$ cat src/rtl/flit_tx_port.sv
// Credit-based flit transmitter feeding one switch input port.
// Locks a VC per packet, tracks per-VC downstream credits, registers flits out with 1-cycle latency.
module flit_tx_port #(
    parameter int NUM_VCS     = 2,
    parameter int BUFFER_SIZE = 8,
    parameter int CW          = $clog2(BUFFER_SIZE + 1),
    localparam int VW         = (NUM_VCS > 1) ? $clog2(NUM_VCS) : 1
) (
    input  logic                  clk,
    input  logic                  rst,
    input  logic                  in_valid,
    output logic                  in_ready,
    input  logic [31:0]           in_flit,
    input  logic [VW-1:0]         in_vc,
    input  logic                  in_last,
    input  logic [NUM_VCS-1:0]    credit_granted,
    output logic [31:0]           out_flit,
    output logic [VW-1:0]         out_vc,
    output logic                  data_ready_out,
    output logic                  packet_sent,
    output logic [NUM_VCS*CW-1:0] credits,
    output logic                  credit_err
);

    typedef enum logic {
        HEAD = 1'b0,
        BODY = 1'b1
    } state_e;

    state_e          state_q, state_d;
    logic [VW-1:0]   cur_vc_q, cur_vc_d;
    logic [VW-1:0]   sel_vc;
    logic [CW-1:0]   cred_q [NUM_VCS];
    logic [CW-1:0]   cred_d [NUM_VCS];
    logic            err_q, err_d;
    logic [31:0]     flit_q;
    logic [VW-1:0]   ovc_q;
    logic            drdy_q;
    logic            sent_q;
    logic            xfer;

    // Once a packet is under way its VC is locked; in_vc only matters on the head.
    always_comb begin
        sel_vc = (state_q == BODY) ? cur_vc_q : in_vc;
    end

    always_comb begin
        in_ready = 1'b0;
        for (int v = 0; v < NUM_VCS; v++) begin
            if (sel_vc == VW'(v)) begin
                in_ready = (cred_q[v] != '0);
            end
        end
    end

    assign xfer = in_valid && in_ready;

    always_comb begin
        state_d  = state_q;
        cur_vc_d = cur_vc_q;
        if (xfer) begin
            case (state_q)
                HEAD: begin
                    if (!in_last) begin
                        state_d  = BODY;
                        cur_vc_d = sel_vc;
                    end
                end
                BODY: begin
                    if (in_last) begin
                        state_d = HEAD;
                    end
                end
                default: state_d = HEAD;
            endcase
        end
    end

    // A send and a grant on the same VC in one cycle cancel out.
    always_comb begin
        logic dec;
        dec   = 1'b0;
        err_d = err_q;
        for (int v = 0; v < NUM_VCS; v++) begin
            cred_d[v] = cred_q[v];
            dec       = xfer && (sel_vc == VW'(v));
            if (dec && !credit_granted[v]) begin
                cred_d[v] = cred_q[v] - CW'(1);
            end else if (!dec && credit_granted[v]) begin
                if (cred_q[v] == CW'(BUFFER_SIZE)) begin
                    err_d = 1'b1;
                end else begin
                    cred_d[v] = cred_q[v] + CW'(1);
                end
            end
        end
    end

    always_ff @(posedge clk) begin
        if (rst) begin
            state_q  <= HEAD;
            cur_vc_q <= '0;
            err_q    <= 1'b0;
            flit_q   <= '0;
            ovc_q    <= '0;
            drdy_q   <= 1'b0;
            sent_q   <= 1'b0;
            for (int v = 0; v < NUM_VCS; v++) begin
                cred_q[v] <= CW'(BUFFER_SIZE);
            end
        end else begin
            state_q  <= state_d;
            cur_vc_q <= cur_vc_d;
            err_q    <= err_d;
            drdy_q   <= xfer;
            sent_q   <= xfer && in_last;
            for (int v = 0; v < NUM_VCS; v++) begin
                cred_q[v] <= cred_d[v];
            end
            if (xfer) begin
                flit_q <= in_flit;
                ovc_q  <= sel_vc;
            end
        end
    end

    for (genvar g = 0; g < NUM_VCS; g++) begin : g_cred_out
        assign credits[g*CW +: CW] = cred_q[g];
    end

    assign out_flit       = flit_q;
    assign out_vc         = ovc_q;
    assign data_ready_out = drdy_q;
    assign packet_sent    = sent_q;
    assign credit_err     = err_q;

endmodule

$ cat config.mk
export PLATFORM = asap7
export DESIGN_NAME = flit_tx_port
export DESIGN_NICKNAME = d
export VERILOG_FILES = /design/src/rtl/flit_tx_port.sv
export SDC_FILE = /design/constraint.sdc
export NUM_CORES = 1
export LEC_CHECK = 0
export BUFFER_PORTS_ARGS = -buffer_cell BUFx4_ASAP7_75t_R
export CAP_MARGIN = 5
export CORE_MARGIN = 1
export CORE_UTILIZATION = 51
export CORNER = TC
export DETAILED_ROUTE_END_ITERATION = 10
export GPL_TIMING_DRIVEN = 0
export PLACE_DENSITY = 0.81
export SLEW_MARGIN = 30
export SYNTH_ARGS = -nofsm -noshare
export SYNTH_HDL_FRONTEND = slang
export SYNTH_SLANG_ARGS = --single-unit
$ cat constraint.sdc
# times in ps, capacitances in fF
create_clock -name clk -period 483 [get_ports clk]
set_input_delay 144.9 -clock clk [delete_from_list [all_inputs] [get_ports clk]]
set_output_delay 144.9 -clock clk [all_outputs]
set_load 2 [all_outputs]
==> metrics.yaml <==
period_minus_slack_ps: 416
regToRegSetupSlack_ps: 137
syn_to_final_growth_pct: 33.9
diodes: 0
setup_viol: 0
rsz0062_at_grt: "false"
vdd_ir_drop_max_uv: 2120
hp-class: "register to register"
fmax_mhz: 2400
htreeDepth: 2
synth_nets: 292
fin_nets: 381
cp_max_fo: 5
grt_pass1_vias: 2309
drt-m2-wl_um: 244
synthCells: 251
fin_crit_sh: 0.861
clockBufferDepth: 2
synth_comb_area_leader: "simple AND/OR/NAND/NOR gates"
synth_cell_types: 29
skew_ps: 5.76
crit_path_start_kind: "register"
ys_seq_elements: 46
yosys.area_share.simple: 0.244
clk_latency_ps: 55
wl_um: 596
placement.io_buffers: 82
yosysWarnings: 1
drc: 0
final_layout_size_suffix_gt1_frac: 0.557
cts_hold_buf: 0
chipWidth_um: 9.83
hold_end: "credit_err"
gp_congestion: 0.517
p_leak_nw: 38.9
m4WireLength_um: 66
tns_ps: 0
ys_seq_area_frac: 0.429
mostFrequentLayoutCells: "BUFx4 (82), INVx1 (56), DFFHQNx1 (46)"
path_clk_slew_ps: 40
drt-initial-drc-count: 42
cp-end-kind: "output pin"
grt_pass1_wl_um: 967
cp.required_ps: 338
power.density_nw_per_um2: 6980
worst_pin_slew_ps: 57.1
dieArea_um2: 96.6
syn-mean-instance-area_um2: 0.124
cts_tree: "built"
drtPass1Iterations: 3
hold_viol: 0
reg2reg_from: "cred_q[0][3]"
cts_resized: 0
overflow: 0
grt_util_all_layers: 0.0759
layout_commonest_cell: "BUFx4"
yosys.area.top_type: "DFFHQNx1"
clock-root-buffer: "BUFx2"
synth_compound_area_frac: 0.188
rows: 28
status: "finished clean"
critical_path_class: "register to output pin"
synthAdderAreaFrac: 0.0131
synth_area_leaders: "DFFHQNx1 (43%), OA211x2 (15%), OR2x2 (9.8%)"
hold_path.startpoint: "credit_err"
grt_max_degree: 14
antenna_left: 0
postCtsSetupBuffers: 0
vias: 2367
r2r_end: "cred_q[0][2]"
cts_buffers: 5
avgRoutedWirePerCell_um: 1.50
max_cap_viol_count: 0
finalMaxSlewViolations: 0
yosysTopAreaCellShare: 0.429
die_height_um: 9.83
m3WireLength_um: 252
syn_area_um2: 31.2
avgViaCountPerCell: 5.96
hold_depth: 2
arrival_ps: 271
initial_core_util: 0.531
coreArea_um2: 58.8
slew_headroom: 0.821
rr_worst_depth: 9
synth-xor-area-share: 0.0103
clkSinkCount: 46
postLayoutCoreUtil: 0.712
dp_hpwl_um: 475
num_io_pins: 84
## sequential cells by signal, indices dropped and copies added (netlist names)
signal	count
out_flit	32
cred_q	8
credit_err	1
cur_vc_q	1
data_ready_out	1
out_vc	1
packet_sent	1
state_q	1
## per-layer routing
layer / vias to the layer above / global-route usage / part of all wire
M1: 990 / - / -
M2: 1202 / 0.166 / 0.41
M3: 138 / 0.139 / 0.42
M4: 37 / 0.0370 / 0.11
M5: 0 / 0.0325 / 0.054
M6: 0 / 0 / 0
M7: - / 0 / 0
## metrics by stage
step | power (mW) | instance area, µm² | hold slack [ps] | setup WS, ps | cells
after detailed placement | 0.247 | 41.2 | 71.6 | 42.2 | 389
after CTS | 0.294 | 41.8 | 70.7 | 64.8 | 397
after global routing | 0.301 | 41.8 | 71.6 | 55.3 | 397
after global placement | 0.246 | 41.2 | 70.3 | 46.4 | 389
final | 0.292 | 41.8 | 70.5 | 67.1 | 397
after floorplan | 0.211 | 31.2 | 70.2 | 87.3 | 251
## cell families (layout without fill, tap and decap cells)
kind of cell | Yosys count | in the layout
AO/OA/AOI/OAI | 52 | 52
flip-flops | 46 | 46
adder cells (fa/ha/maj) | 2 | 2
buffers and inverters | 68 | 158
XOR/XNOR | 2 | 2
AND/OR/NAND/NOR | 81 | 81
## power by group
| part | switching, mW | internal [mW] |
|---|---|---|
| combinational | 0.0445 | 0.0591 |
| sequential | 0.00818 | 0.130 |
| clock | 0.0350 | 0.0155 |
## cells in the mapped netlist
library cell and number:
INVx1 56, DFFHQNx1 46, OA211x2 39, OR2x2 35, BUFx2 8, NAND2x1 8
NOR2x1 8, AO21x1 7, AND2x2 6, AND4x1 4, BUFx6f 4, OR4x1 4
AND3x1 3, OR3x1 3, FAx1 2, NAND3x1 2, OA21x2 2, OR5x1 2
XNOR2x2 2, AND2x4 1, AND3x2 1, AND5x1 1, AO32x1 1, AOI21x1 1
AOI22x1 1, NOR3x1 1, OAI21x1 1, OR3x2 1, OR4x2 1
## layout make-up
cell class / instances / area [µm²]
fill: 341 / 17.0
multi-input combinational: 137 / 14.2
sequential: 46 / 13.4
timing repair buffer: 82 / 8.37
inverter: 56 / 2.45
tap: 56 / 1.63
buffer: 12 / 1.17
clock buffer: 7 / 0.510
clock inverter: 1 / 0.0729
## worst max-delay path: stages, from the launching register on
cell,delay (ps)
DFFHQNx1,78
AND4x1,53
AND3x2,42
NOR2x1,14
BUFx4,28
## how the worst max path moves through the flow
stage                 start           end  slack, ps
2_1_floorplan      in_valid  cred_q[0][6]         87
3_3_place_gp       in_valid  cred_q[0][6]         46
3_5_place_dp       in_valid  cred_q[0][6]         42
4_1_cts        cred_q[0][1]      in_ready         65
5_1_grt        cred_q[0][3]      in_ready         55
6_report       cred_q[0][1]      in_ready         67
No activity file was read; power rests on OpenSTA's default activity.
